[config.mk]
export PLATFORM = ihp-sg13g2
export DESIGN_NAME = ram_port_arbiter_flat
export DESIGN_NICKNAME = d
export VERILOG_FILES = /design/src/rtl/ram_port_arbiter_if.sv /design/src/rtl/ram_port_arbiter.sv /design/src/flat_wrapper.sv
export SDC_FILE = /design/constraint.sdc
export NUM_CORES = 1
export LEC_CHECK = 0
export BUFFER_PORTS_ARGS = -buffer_cell sg13g2_buf_2
export CAP_MARGIN = 20
export CORE_MARGIN = 20
export CORE_UTILIZATION = 54
export DETAILED_ROUTE_END_ITERATION = 16
export PLACE_DENSITY = 0.88
export SETUP_SLACK_MARGIN = 0.15
export SYNTH_ARGS = -nofsm -noshare
export SYNTH_HDL_FRONTEND = slang
export SYNTH_SLANG_ARGS = --single-unit
[constraint.sdc]
create_clock -name clk -period 1.8 [get_ports clk]
set_input_delay 0.18 -clock clk [delete_from_list [all_inputs] [get_ports clk]]
set_output_delay 0.18 -clock clk [all_outputs]
set_load 0.005 [all_outputs]
[src/rtl/ram_port_arbiter_if.sv]
// Port bundle for the dpram port A arbiter.
// Carries the CPU, SPI and dpram sides.
interface ram_port_arbiter_if;
  logic        hold_cpu;
  logic        cpu_req;
  logic        cpu_we;
  logic [15:0] cpu_addr;
  logic [7:0]  cpu_wdata;
  logic [7:0]  cpu_rdata;
  logic        cpu_ack;
  logic        cpu_wait_n;
  logic        spi_req;
  logic        spi_we;
  logic [31:0] spi_addr;
  logic [7:0]  spi_wdata;
  logic [7:0]  spi_rdata;
  logic        spi_ack;
  logic        spi_err;
  logic        ram_we;
  logic [15:0] ram_addr;
  logic [7:0]  ram_wdata;
  logic [7:0]  ram_rdata;

  modport master (
    output hold_cpu,
    output cpu_req, cpu_we, cpu_addr, cpu_wdata,
    input  cpu_rdata, cpu_ack, cpu_wait_n,
    output spi_req, spi_we, spi_addr, spi_wdata,
    input  spi_rdata, spi_ack, spi_err,
    input  ram_we, ram_addr, ram_wdata,
    output ram_rdata
  );

  modport slave (
    input  hold_cpu,
    input  cpu_req, cpu_we, cpu_addr, cpu_wdata,
    output cpu_rdata, cpu_ack, cpu_wait_n,
    input  spi_req, spi_we, spi_addr, spi_wdata,
    output spi_rdata, spi_ack, spi_err,
    output ram_we, ram_addr, ram_wdata,
    input  ram_rdata
  );
endinterface

[src/rtl/ram_port_arbiter.sv]
// Request/ack arbiter sharing dpram port A
// between the Z80 CPU and the ESP32 SPI slave.
module ram_port_arbiter #(
  parameter logic [15:0] RAM_BASE     = 16'h4000,
  parameter logic [31:0] SPI_MAX_ADDR = 32'h0000BFFF,
  parameter logic [3:0]  STARVE_LIMIT = 4'd4
) (
  input logic               clk,
  input logic               reset,
  ram_port_arbiter_if.slave bus
);

  typedef enum logic [1:0] {
    IDLE,
    ACC,
    CAP,
    ACK
  } state_t;

  state_t      state;
  state_t      state_nxt;
  logic        owner_spi;
  logic        in_range;
  logic        acc_we;
  logic [3:0]  starve_cnt;
  logic        cpu_ok;
  logic        grant_cpu;
  logic        grant_spi;
  logic        cpu_in;
  logic        spi_in;
  logic [15:0] cpu_ram_addr;
  logic        ram_we;
  logic [15:0] ram_addr;
  logic [7:0]  ram_wdata;
  logic [7:0]  cpu_rdata;
  logic [7:0]  spi_rdata;
  logic [7:0]  cap_data;
  logic        cpu_ack;
  logic        spi_ack;
  logic        spi_err;

  assign cpu_ok    = bus.cpu_req & ~bus.hold_cpu;
  assign grant_cpu = (state == IDLE) & cpu_ok &
                     (~bus.spi_req | (starve_cnt < STARVE_LIMIT));
  assign grant_spi = (state == IDLE) & ~grant_cpu & bus.spi_req;

  assign cpu_in       = bus.cpu_addr >= RAM_BASE;
  assign cpu_ram_addr = bus.cpu_addr - RAM_BASE;
  assign spi_in       = bus.spi_addr <= SPI_MAX_ADDR;
  assign cap_data     = in_range ? bus.ram_rdata : 8'hFF;

  assign bus.ram_we     = ram_we;
  assign bus.ram_addr   = ram_addr;
  assign bus.ram_wdata  = ram_wdata;
  assign bus.cpu_rdata  = cpu_rdata;
  assign bus.spi_rdata  = spi_rdata;
  assign bus.cpu_ack    = cpu_ack;
  assign bus.spi_ack    = spi_ack;
  assign bus.spi_err    = spi_err;
  assign bus.cpu_wait_n = reset | ~(bus.cpu_req & ~cpu_ack);

  // state register
  always_ff @(posedge clk) begin
    if (reset) state <= IDLE;
    else       state <= state_nxt;
  end

  // fixed four-step access sequence
  always_comb begin
    state_nxt = state;
    unique case (state)
      IDLE:    if (grant_cpu | grant_spi) state_nxt = ACC;
      ACC:     state_nxt = CAP;
      CAP:     state_nxt = ACK;
      ACK:     state_nxt = IDLE;
      default: state_nxt = IDLE;
    endcase
  end

  // grant latch, dpram drive, read capture and acks
  always_ff @(posedge clk) begin
    if (reset) begin
      owner_spi <= 1'b0;
      in_range  <= 1'b0;
      acc_we    <= 1'b0;
      ram_we    <= 1'b0;
      ram_addr  <= 16'h0000;
      ram_wdata <= 8'h00;
      cpu_rdata <= 8'hFF;
      spi_rdata <= 8'hFF;
      cpu_ack   <= 1'b0;
      spi_ack   <= 1'b0;
      spi_err   <= 1'b0;
    end else begin
      ram_we  <= 1'b0;
      cpu_ack <= 1'b0;
      spi_ack <= 1'b0;
      spi_err <= 1'b0;
      if (grant_cpu) begin
        owner_spi <= 1'b0;
        in_range  <= cpu_in;
        acc_we    <= bus.cpu_we;
        ram_addr  <= cpu_ram_addr;
        ram_wdata <= bus.cpu_wdata;
        ram_we    <= bus.cpu_we & cpu_in;
      end else if (grant_spi) begin
        owner_spi <= 1'b1;
        in_range  <= spi_in;
        acc_we    <= bus.spi_we;
        ram_addr  <= bus.spi_addr[15:0];
        ram_wdata <= bus.spi_wdata;
        ram_we    <= bus.spi_we & spi_in;
      end
      if (state == CAP) begin
        if (owner_spi) begin
          spi_ack <= 1'b1;
          spi_err <= ~in_range;
          if (!acc_we) spi_rdata <= cap_data;
        end else begin
          cpu_ack <= 1'b1;
          if (!acc_we) cpu_rdata <= cap_data;
        end
      end
    end
  end

  // consecutive CPU grants while SPI waits
  always_ff @(posedge clk) begin
    if (reset) begin
      starve_cnt <= 4'd0;
    end else if (state == IDLE) begin
      if (grant_spi | ~bus.spi_req)
        starve_cnt <= 4'd0;
      else if (grant_cpu && starve_cnt != 4'd15)
        starve_cnt <= starve_cnt + 4'd1;
    end
  end

endmodule

[src/flat_wrapper.sv]
// flat-port wrapper written by rule: the top's interface ports become plain ports
module ram_port_arbiter_flat 
#(
  parameter logic [15:0] RAM_BASE     = 16'h4000,
  parameter logic [31:0] SPI_MAX_ADDR = 32'h0000BFFF,
  parameter logic [3:0]  STARVE_LIMIT = 4'd4
)
  (clk, reset, bus_hold_cpu, bus_cpu_req, bus_cpu_we, bus_cpu_addr, bus_cpu_wdata, bus_cpu_rdata, bus_cpu_ack, bus_cpu_wait_n, bus_spi_req, bus_spi_we, bus_spi_addr, bus_spi_wdata, bus_spi_rdata, bus_spi_ack, bus_spi_err, bus_ram_we, bus_ram_addr, bus_ram_wdata, bus_ram_rdata);
  ram_port_arbiter_if bus_i ();
  input logic clk;
  input logic reset;
  input wire logic [$bits(bus_i.hold_cpu)-1:0] bus_hold_cpu;
  input wire logic [$bits(bus_i.cpu_req)-1:0] bus_cpu_req;
  input wire logic [$bits(bus_i.cpu_we)-1:0] bus_cpu_we;
  input wire logic [$bits(bus_i.cpu_addr)-1:0] bus_cpu_addr;
  input wire logic [$bits(bus_i.cpu_wdata)-1:0] bus_cpu_wdata;
  output wire logic [$bits(bus_i.cpu_rdata)-1:0] bus_cpu_rdata;
  output wire logic [$bits(bus_i.cpu_ack)-1:0] bus_cpu_ack;
  output wire logic [$bits(bus_i.cpu_wait_n)-1:0] bus_cpu_wait_n;
  input wire logic [$bits(bus_i.spi_req)-1:0] bus_spi_req;
  input wire logic [$bits(bus_i.spi_we)-1:0] bus_spi_we;
  input wire logic [$bits(bus_i.spi_addr)-1:0] bus_spi_addr;
  input wire logic [$bits(bus_i.spi_wdata)-1:0] bus_spi_wdata;
  output wire logic [$bits(bus_i.spi_rdata)-1:0] bus_spi_rdata;
  output wire logic [$bits(bus_i.spi_ack)-1:0] bus_spi_ack;
  output wire logic [$bits(bus_i.spi_err)-1:0] bus_spi_err;
  output wire logic [$bits(bus_i.ram_we)-1:0] bus_ram_we;
  output wire logic [$bits(bus_i.ram_addr)-1:0] bus_ram_addr;
  output wire logic [$bits(bus_i.ram_wdata)-1:0] bus_ram_wdata;
  input wire logic [$bits(bus_i.ram_rdata)-1:0] bus_ram_rdata;
  assign bus_i.hold_cpu = bus_hold_cpu;
  assign bus_i.cpu_req = bus_cpu_req;
  assign bus_i.cpu_we = bus_cpu_we;
  assign bus_i.cpu_addr = bus_cpu_addr;
  assign bus_i.cpu_wdata = bus_cpu_wdata;
  assign bus_cpu_rdata = bus_i.cpu_rdata;
  assign bus_cpu_ack = bus_i.cpu_ack;
  assign bus_cpu_wait_n = bus_i.cpu_wait_n;
  assign bus_i.spi_req = bus_spi_req;
  assign bus_i.spi_we = bus_spi_we;
  assign bus_i.spi_addr = bus_spi_addr;
  assign bus_i.spi_wdata = bus_spi_wdata;
  assign bus_spi_rdata = bus_i.spi_rdata;
  assign bus_spi_ack = bus_i.spi_ack;
  assign bus_spi_err = bus_i.spi_err;
  assign bus_ram_we = bus_i.ram_we;
  assign bus_ram_addr = bus_i.ram_addr;
  assign bus_ram_wdata = bus_i.ram_wdata;
  assign bus_i.ram_rdata = bus_ram_rdata;
  ram_port_arbiter #(.RAM_BASE(RAM_BASE), .SPI_MAX_ADDR(SPI_MAX_ADDR), .STARVE_LIMIT(STARVE_LIMIT)) u_core (.clk(clk), .reset(reset), .bus(bus_i));
endmodule
==> results.sh, run 1 <==
export IMPL_status="finished, final reports clean"
export IMPL_synth_top_cell_area_share_pct=51.1
export IMPL_netlist_instances=296
export IMPL_postCtsSetupBuffers=0
export IMPL_cts_root_buf="buf_4"
export IMPL_ys_warn_count=1
export IMPL_r2r_slack_ns=0.46
export IMPL_yosys_register_bits=53
export IMPL_cts_reportedPaths_clkPinSlew_ns=0.06
export IMPL_syn_to_final_growth_pct=32.0
export IMPL_cts_buffers=9
export IMPL_cp_end_kind="flip-flop"
export IMPL_wl_per_cell_um=25.0
export IMPL_drv_slew=0
export IMPL_tap_cells=0
export IMPL_drcViolationCount=0
export IMPL_path_class="reg -> reg"
export IMPL_worstReg2RegEnd="u_core.bus.ram_addr[11]"
export IMPL_path_max_fanout=8
export IMPL_cts_resized=0
export IMPL_crit_slowest_cell="dfrbpq_1"
export IMPL_antenna_cells=0
export IMPL_yosysSeqAreaShare_pct=51.1
export IMPL_postLayoutCoreUtil_pct=76.6
export IMPL_clock_latency_ns=0.24
export IMPL_cpPeakStageDelay_ns=0.19
export IMPL_finalClockSkew_ns=0.00726
export IMPL_min_from="reset"
export IMPL_htree_levels=3
export IMPL_p_seq_share_pct=62.0
export IMPL_worst_slew_pin_slew_ns=0.207
export IMPL_worstPathCellList="o21ai_1 -> buf_1 -> buf_1 -> buf_1 -> and4_1 -> a21oi_1 -> a21oi_1"
export IMPL_ir_drop_mv=4.65
export IMPL_p_int_mw=2.31
export IMPL_fin_crit_sh_pct=74.3
export IMPL_io_buffers=123
export IMPL_r2r_start="u_core.starve_cnt[3]"
export IMPL_core_sq_um=8750
export IMPL_globalplace_congestion=0.578
export IMPL_synth_ff_type="dfrbpq_1"
export IMPL_postRouteAntennaNets=0
export IMPL_dr_wl_metal3_um=5260
export IMPL_min_period_ns=1.34
export IMPL_required_ns=1.90
export IMPL_yosys_cell_types_count=32
export IMPL_hold_depth=2
export IMPL_grt_overflow_total=0
export IMPL_cts_tree="built"
export IMPL_p_switching_uw=736
export IMPL_p_leak_nw=163
export IMPL_grt_max_degree=9
export IMPL_postCtsHoldBufs=0
export IMPL_track_usage_pct=8.95
export IMPL_synth_area_leaders="dfrbpq_1 51%, a21oi_1 7.7%, and4_1 6.9%"
export IMPL_die_h_um=137
export IMPL_yosys_area_top_type="dfrbpq_1"
export IMPL_first_pass_iters=4
export IMPL_swShare_pct=24.2
export IMPL_rsz0062_at_grt="false"
export IMPL_fmax_mhz=748
export IMPL_antenna_found_initial=0
export IMPL_path_common_cell="buf_1"
export IMPL_finalHoldViolations=0
export IMPL_die_area_sq_um=18800
export IMPL_clkPwrFrac_pct=14.5
export IMPL_maxCapViolCount=0
export IMPL_initial_core_util_pct=58.0
export IMPL_drv_fanout=0
export IMPL_wl_metal2_um=6730
export IMPL_cp_start_kind="flip-flop"
export IMPL_core_rowCount=24
export IMPL_comb_power_share_pct=23.5
export IMPL_drive_gt1_share_pct=29.6
export IMPL_min_delay_path_class="in -> reg"
export IMPL_grt_pass1_wl_um=18900
export IMPL_first_iter_violations=236
export IMPL_p_per_area_nw_per_um2=455
export IMPL_grt_pass1_vias=2861
export IMPL_ios=124
export IMPL_arrival_ns=1.44
export IMPL_layout_commonest_cell="buf_2"
export IMPL_die_width_um=137
export IMPL_wl_metal4_um=399
export IMPL_drt_vias_per_instance=5.57
export IMPL_cts_buffer_depth=2
export IMPL_synth_area_sq_um=5080
export IMPL_fin_tns_setup_ns=0
export IMPL_dp_hpwl_um=10400
export IMPL_layout_nets=574
export IMPL_avgSynthCellArea_sq_um=17.2
export IMPL_numClockSinks=53
export IMPL_drt_wl_total_um=12400
export IMPL_min_to="u_core.state[1]"
export IMPL_final_cell_mix="123 x buf_2, 53 x dfrbpq_1, 53 x tiehi"
export IMPL_slew_headroom_pct=91.8
export IMPL_vias=2761
export IMPL_rr_worst_depth=7
export IMPL_setup_viol=0
synthesized netlist by cell type, drive strengths merged (2+ instances only):
| library cell | instances |
|---|---|
| a21oi | 54 |
| and2 | 2 |
| and4 | 24 |
| buf | 27 |
| dfrbpq | 53 |
| inv | 7 |
| nand2 | 19 |
| nand2b | 25 |
| nand3 | 21 |
| nand4 | 4 |
| nor2 | 4 |
| nor2b | 3 |
| nor3 | 5 |
| nor4 | 7 |
| o21ai | 29 |
| or2 | 2 |
| xnor2 | 2 |
cells by family after synthesis:
group	after synthesis	synth area share, %
xor gates and xnor gates	3	0.858
DFF	53	51.1
buffers and inverters	34	6.79
and+or+nand+nor	119	24.2
AOI/OAI and AO/OA	85	16.5
other	1	0.143
muxes	1	0.357
state kept, by name, indices dropped and copies added (netlist names):
register / count
u_core.acc_we: 1
u_core.bus.cpu_ack: 1
u_core.bus.cpu_rdata: 8
u_core.bus.ram_addr: 16
u_core.bus.ram_wdata: 8
u_core.bus.ram_we: 1
u_core.bus.spi_ack: 1
u_core.bus.spi_err: 1
u_core.bus.spi_rdata: 8
u_core.in_range: 1
u_core.owner_spi: 1
u_core.starve_cnt: 4
u_core.state: 2
how the worst max path moves through the flow:
stage                               from                 endpoint  slack [ns]  cells past startpoint
CTS                 u_core.starve_cnt[3]  u_core.bus.ram_addr[11]        0.48                      7
finish              u_core.starve_cnt[3]  u_core.bus.ram_addr[11]        0.46                      7
global route        u_core.starve_cnt[3]  u_core.bus.ram_addr[11]        0.34                      7
detailed placement           bus_spi_req  u_core.bus.ram_addr[11]        0.46                      8
floorplan                u_core.state[1]  u_core.bus.cpu_rdata[4]        0.87                      5
global placement             bus_spi_req   u_core.bus.ram_addr[4]        0.54                      8
per-stage QoR:
stage | instances | power (mW) | worst slack, ns | hold slack, ns | cell area [sq um]
after floorplan | 348 | 2.33 | 0.870 | 0.244 | 5450
after global placement | 484 | 2.59 | 0.540 | 0.269 | 6560
after detailed placement | 484 | 2.62 | 0.460 | 0.282 | 6560
after CTS | 496 | 3.06 | 0.482 | 0.104 | 6700
after global routing | 496 | 3.19 | 0.340 | 0.0966 | 6700
final | 496 | 3.05 | 0.462 | 0.108 | 6700
layer usage:
layer   up-vias  share of wire, %  global-route usage, %
Metal1     1449                 -                      -
Metal2     1230                54                   23.3
Metal3       80                42                   13.6
Metal4        2               3.2                 0.0734
Metal5        -             0.048                      0
cell type report:
cell class	count	area, sq um
flip-flops and latches	53	2600
multi-input cells	208	2130
clock inverters	3	16.3
fillers	410	2050
inverters	7	39.9
repair buffers	163	1410
tie cells	53	385
clock buffers	9	131
power by group through the flow:
| stage | clock (mW) | sequential (mW) | combinational, mW |
|---|---|---|---|
| after global placement | 0 | 1.90 | 0.683 |
| after global routing | 0.494 | 1.90 | 0.791 |
| after detailed placement | 0 | 1.91 | 0.708 |
| final | 0.442 | 1.89 | 0.717 |
| after floorplan | 0 | 1.89 | 0.440 |
| after CTS | 0.453 | 1.89 | 0.712 |
worst max-delay path, delay by kind of cell, from the launching register on:
| family | cells | cell delay (ns) |
|---|---|---|
| buffers and inverters | 3 | 0.56 |
| AO/OA/AOI/OAI | 3 | 0.26 |
| AND/OR/NAND/NOR | 1 | 0.19 |
| flip-flops | 1 | 0.19 |
Note: power is estimated with default switching activity, not from simulation.
==> run 2, diff against run 1 <==
Settings changed: ABC_AREA set to 1, CORE_UTILIZATION 54 to 45, PLACE_DENSITY 0.88 to 0.78.
Clock period 1.8 ns to 1.1 ns, I/O delays scaled along.
==> run 2 against run 1 <==
  * Maximum frequency rose by 31%
  * Largest power group unchanged
  * Cell area rose by 6.3%
  * Flip-flop and latch count did not move
==> results.sh, run 2 <==
export IMPL_fin_tns_setup_ns=0
export IMPL_ys_warn_count=1
export IMPL_setup_viol=0
export IMPL_arrival_ns=1.12
export IMPL_wl_per_cell_um=22.1
export IMPL_avgSynthCellArea_sq_um=17.0
export IMPL_layout_nets=597
export IMPL_yosysMostFrequentCell="o21ai_1"
export IMPL_yosysSeqAreaShare_pct=52.2
export IMPL_fillerInstances=521
export IMPL_synth_ff_type="dfrbpq_1"
export IMPL_cts_tree="built"
export IMPL_grt_pass1_wl_um=17500
export IMPL_drt_wl_total_um=11500
export IMPL_rsz0062_at_grt="true"
export IMPL_synth_commonest_cells="67 x o21ai_1, 53 x dfrbpq_1, 36 x a21oi_1, 28 x nand2_1, 23 x nand2b_2"
export IMPL_drv_fanout=0
export IMPL_cts_reportedPaths_clkPinSlew_ns=0.05
export IMPL_core_sq_um=10700
export IMPL_grt_overflow_total=0
export IMPL_fin_crit_sh_pct=92.7
export IMPL_path_max_fanout=8
export IMPL_postCtsHoldBufs=0
export IMPL_finalClockSkew_ns=0.00711
export IMPL_core_rowCount=27
export IMPL_min_delay_path_class="in -> reg"
export IMPL_first_pass_iters=4
export IMPL_globalplace_congestion=0.598
export IMPL_layout_commonest_cell="buf_2"
export IMPL_tap_cells=0
export IMPL_antenna_found_initial=0
export IMPL_track_usage_pct=7.42
export IMPL_largest_reg_flops=16
export IMPL_finalPower_mw=4.54
export IMPL_drive_gt1_share_pct=39.7
export IMPL_status="finished, final reports clean"
export IMPL_drcViolationCount=0
export IMPL_ir_drop_mv=7.67
export IMPL_synth_area_sq_um=4970
export IMPL_netlist_instances=293
export IMPL_clock_latency_ns=0.23
export IMPL_yosys_area_top_type="dfrbpq_1"
export IMPL_htree_levels=3
export IMPL_first_iter_violations=92
export IMPL_initial_core_util_pct=46.6
export IMPL_cts_buffer_depth=2
export IMPL_cts_root_buf="buf_4"
export IMPL_top_register="u_core.bus.ram_addr"
export IMPL_cp_start_kind="flip-flop"
export IMPL_path_class="reg -> reg"
export IMPL_finalHoldViolations=0
export IMPL_grt_pass1_vias=2700
export IMPL_maxCapViolCount=0
export IMPL_final_cell_mix="131 x buf_2, 67 x o21ai_1, 53 x tiehi"
export IMPL_vias=2538
export IMPL_antenna_cells=0
export IMPL_io_buffers=123
export IMPL_drt_vias_per_instance=4.89
export IMPL_p_per_area_nw_per_um2=637
export IMPL_yosys_cell_types_count=23
export IMPL_postRouteAntennaNets=0
export IMPL_fmax_mhz=980
export IMPL_grt_max_degree=9
export IMPL_yosys_register_bits=53
export IMPL_ios=124
export IMPL_die_area_sq_um=21100
export IMPL_synth_top_cell_area_share_pct=52.2
export IMPL_required_ns=1.20
export IMPL_die_width_um=145
export IMPL_cp_end_kind="flip-flop"
export IMPL_drv_slew=0
export IMPL_dp_hpwl_um=9350
export IMPL_min_period_ns=1.02
export IMPL_worst_slew_pin_slew_ns=0.212
export IMPL_cts_buffers=9
export IMPL_synth_area_leaders="dfrbpq_1 52%, o21ai_1 12%, nand2b_2 6.7%"
export IMPL_slew_headroom_pct=91.5
export IMPL_seq_area_sq_um=2600
export IMPL_syn_to_final_growth_pct=43.3
export IMPL_die_h_um=145
export IMPL_numClockSinks=53
export IMPL_multi_input_area_sq_um=2010
export IMPL_p_leak_nw=273
run 2: cell types whose count changed after synthesis, moves of 5 or more:
cell      change
o21ai_1      +38
nand2b_1     -25
and4_1       -24
nand2b_2     +23
nor2_1       +14
a21oi_2       -9
buf_2         -9
nand2_1       +9
nand3_1       -8
a21oi_1       -7
nand2_2       +6
inv_1         +5
nor4_1        -5
run 2: final timing paths:
| check | cells after the start | startpoint | to | slack [ns] |
|---|---|---|---|---|
| worst max-delay path | 8 | u_core.state[1] | u_core.bus.ram_wdata[7] | 0.08 |
| worst min-delay path | 3 | bus_cpu_we | u_core.bus.ram_we | 0.07 |
| worst max register to register | 8 | u_core.state[1] | u_core.bus.ram_wdata[7] | 0.08 |
| worst min register to register | 1 | u_core.owner_spi | u_core.bus.cpu_ack | 0.29 |
run 2: power by group:
group,total [mW],internal [mW],switching (mW)
sequential,2.87,2.80,0.0717
clock,0.704,0.310,0.394
combinational,0.964,0.513,0.451
total,4.54,3.62,0.917
run 2: logic make-up (layout without fill, tap and decap cells):
kind of cell	count (synthesis)	after routing	synth area share [%]
and+or+nand+nor	103	103	20.6
DFF	53	53	52.2
buffers and inverters	31	205	7.66
other	1	53	0.146
AOI/OAI and AO/OA	105	105	19.4
run 2: metal layers:
layer   wire (um)  track usage, %  up-vias
Metal5          0               0        -
Metal1          -               -     1434
Metal3       5000            11.8       29
Metal4        166               0        0
Metal2       6310            18.7     1075
run 2: per-stage QoR:
step | std cells | instance area (sq um) | hold slack, ns | worst slack, ns | util [%]
after global routing | 519 | 7130 | 0.0594 | 0.0157 | 66.7
after global placement | 486 | 6520 | 0.266 | 0.0479 | 61.1
after floorplan | 345 | 5350 | 0.213 | 0.219 | -
after CTS | 512 | 6970 | 0.0672 | 0.102 | 65.2
after detailed placement | 486 | 6520 | 0.274 | 0.00972 | 61.1
final | 519 | 7130 | 0.0742 | 0.0801 | 66.7
run 2: critical path, cell delays in order, from the launching register on:
cell and delay [ns]:
dfrbpq_2 0.20, nor2_2 0.09, nand2_2 0.07, nor2_2 0.12
buf_8 0.14, buf_16 0.09, nand2b_2 0.04, o21ai_1 0.06
a21oi_1 0.09
run 2: repair_timing:
item | CTS | global route
pin swaps | 12 | 17
setup buffers | 14 | 7
hold endpoints to repair | 0 | 0
setup endpoints to repair | 28 | 46
gates resized for setup | 28 | 12
run 2: layout make-up:
class                   instances  area share [%]
repair buffers                179            26.6
clock buffers                   9            1.83
clock inverters                 3           0.229
tie cells                      53            5.40
flip-flops and latches         53            36.5
inverters                      14            1.15
multi-input cells             208            28.2
==> run 3, diff against run 2 <==
Settings changed: CORE_UTILIZATION 45 to 50, PLACE_DENSITY 0.78 to 0.82.
Clock period 1.1 ns to 0.95 ns, I/O delays scaled along.
==> run 3 against run 2 <==
  * The flow now finishes with violations (negative setup slack)
  * Maximum frequency grew 2.8%
  * Hold slack got worse by 0.030 ns
  * Clock power grew 29%
  * Final cell count shrank 0.19%
  * Sequential power up 16%
  * Global-route usage grew 1.6 points
  * Combinational power grew 39%
  * Register-to-register slack lost 0.12 ns
  * Via count is 6.9% higher
  * Die area is 7.3% lower
  * Power up 23%
  * Utilization grew 12 points
  * Critical endpoint is now u_core.bus.ram_addr[15]
  * Largest power group unchanged
==> results.sh, run 3 (synthesized netlist as in run 2, its figures left out) <==
export IMPL_status="finished, violations left"
export IMPL_violations="negative setup slack"
export IMPL_cts_buffer_depth=2
export IMPL_setup_viol=17
export IMPL_dpl_worst_slack_ns=-0.0528
export IMPL_min_period_ns=0.992
export IMPL_rr_worst_depth=9
export IMPL_grt_pass1_wl_um=19400
export IMPL_cts_reportedPaths_clkPinSlew_ns=0.06
export IMPL_slew_headroom_pct=92.5
export IMPL_drv_fanout=0
export IMPL_worst_slew_pin_slew_ns=0.189
export IMPL_comb_power_share_pct=24.1
export IMPL_io_buffers=123
export IMPL_r2r_slack_ns=-0.04
export IMPL_core_rowCount=25
export IMPL_first_iter_violations=206
export IMPL_grt_pass1_vias=2821
export IMPL_ir_drop_mv=4.93
export IMPL_antenna_cells=0
export IMPL_worstReg2RegEnd="u_core.bus.ram_addr[15]"
export IMPL_cts_buffers=9
export IMPL_swShare_pct=21.2
export IMPL_worstPathCellList="nor2_2 -> nand2_2 -> nor2_2 -> buf_2 -> buf_8 -> nor2b_2 -> nor2b_1 -> nand2_1 -> a21oi_2"
export IMPL_p_switching_mw=1.18
export IMPL_cp_end_kind="flip-flop"
export IMPL_finalHoldViolations=0
export IMPL_min_from="bus_cpu_we"
export IMPL_drcViolationCount=0
export IMPL_path_delay_family="simple AND/OR/NAND/NOR gates"
export IMPL_fmax_mhz=1010
export IMPL_vias=2712
export IMPL_hold_depth=3
export IMPL_cpPeakStageDelay_ns=0.19
export IMPL_p_seq_share_pct=59.6
export IMPL_drt_wl_total_um=12700
export IMPL_track_usage_pct=9.01
export IMPL_htree_levels=3
export IMPL_core_sq_um=9390
export IMPL_arrival_ns=1.10
export IMPL_syn_to_final_growth_pct=49.2
export IMPL_drv_slew=0
export IMPL_first_pass_iters=4
export IMPL_fin_crit_sh_pct=104
export IMPL_p_per_area_nw_per_um2=751
export IMPL_ios=124
export IMPL_top_register="u_core.bus.ram_addr"
export IMPL_dp_hpwl_um=10000
export IMPL_path_max_fanout=6
export IMPL_initial_core_util_pct=52.9
export IMPL_tap_cells=0
export IMPL_die_h_um=140
export IMPL_path_class="reg -> reg"
export IMPL_layout_commonest_cell="buf_2"
export IMPL_postLayoutCoreUtil_pct=79.0
export IMPL_p_int_mw=4.39
export IMPL_min_to="u_core.bus.ram_we"
export IMPL_cts_root_buf="buf_4"
export IMPL_postRouteAntennaNets=0
export IMPL_largest_reg_flops=16
export IMPL_numClockSinks=53
export IMPL_final_cell_mix="129 x buf_2, 67 x o21ai_1, 53 x tiehi"
export IMPL_grt_max_degree=9
export IMPL_globalplace_congestion=0.598
export IMPL_path_common_cell="nor2_2"
export IMPL_maxCapViolCount=0
export IMPL_drive_gt1_share_pct=41.9
export IMPL_grt_overflow_total=0
export IMPL_layout_nets=592
export IMPL_clkPwrFrac_pct=16.3
export IMPL_clock_latency_ns=0.23
export IMPL_die_area_sq_um=19500
export IMPL_fin_ws_ns=-0.0417
export IMPL_cp_start_kind="flip-flop"
export IMPL_rsz0062_at_grt="true"
export IMPL_p_leak_nw=196
export IMPL_critical_path_buf_inv_count=2
export IMPL_min_delay_path_class="in -> reg"
export IMPL_antenna_found_initial=0
export IMPL_cts_tree="built"
export IMPL_finalClockSkew_ns=0.00652
export IMPL_r2r_start="u_core.state[1]"
export IMPL_wl_per_cell_um=24.5
export IMPL_drt_vias_per_instance=5.24
export IMPL_die_width_um=140
export IMPL_required_ns=1.06
export IMPL_crit_slowest_cell="dfrbpq_2"
export IMPL_postCtsHoldBufs=0
[run 3: cell types whose count changed in the layout (fill, tap and decap cells not counted), sizes merged]
| cell | change |
|---|---|
| buf | -1 |
[run 3: worst reg2reg max path, delay by kind of cell, from the launching register on]
family          cells  stage delay [ns]
simple gates        6             0.41
flops               1             0.19
compound gates      1             0.07
buf+inv             2             0.20
[run 3: area by class of cell]
cell class | instances | area (sq um)
inverter | 14 | 111
clock buffer | 13 | 160
multi-input combinational | 208 | 2030
tie | 53 | 385
sequential | 53 | 2600
timing repair buffer | 174 | 2120
clock inverter | 3 | 16.3
fill | 359 | 1970
[run 3: power by group through the flow]
| stage | registers [mW] | logic [mW] | clock network, mW |
|---|---|---|---|
| global placement | 3.35 | 0.978 | 0 |
| CTS | 3.32 | 1.27 | 0.922 |
| global route | 3.33 | 1.45 | 0.995 |
| floorplan | 3.35 | 0.518 | 0 |
| finish | 3.32 | 1.34 | 0.908 |
| detailed placement | 3.36 | 1.01 | 0 |
[run 3: worst max-delay path by stage]
stage / startpoint / end / cells after the start
after global routing: u_core.state[1] / u_core.bus.ram_addr[15] / 9
final: u_core.state[1] / u_core.bus.ram_addr[15] / 9
after CTS: u_core.state[0] / u_core.bus.ram_addr[6] / 8
after detailed placement: u_core.state[1] / u_core.bus.ram_addr[6] / 8
after floorplan: u_core.state[1] / u_core.bus.ram_addr[0] / 8
after global placement: bus_cpu_req / u_core.bus.ram_addr[15] / 10
[run 3: per-layer routing]
metal	track usage [%]	up-vias	part of all wire (%)	wire length [um]
Metal4	0.240	0	3.0	387
Metal2	24.4	1212	57	7260
Metal1	-	1431	-	-
Metal3	12.9	69	40	5070
Metal5	0	-	0	0
[run 3: stage by stage]
step	power [mW]	TNS (ns)	instance area (sq um)	hold WS, ns	cells
after floorplan	3.87	0	5350	0.198	345
after global placement	4.33	0	6650	0.267	490
after detailed placement	4.38	-0.240	6650	0.273	490
after CTS	5.51	-0.0605	7290	0.0311	518
after global routing	5.77	-2.18	7420	0.0390	518
final	5.57	-0.219	7420	0.0439	518
[run 3: what timing repair did]
item	in CTS	in global routing
endpoints found under the setup margin	44	48
gates cloned	0	0
pin swaps	9	12
setup buffers	12	0
gates resized for setup	39	15
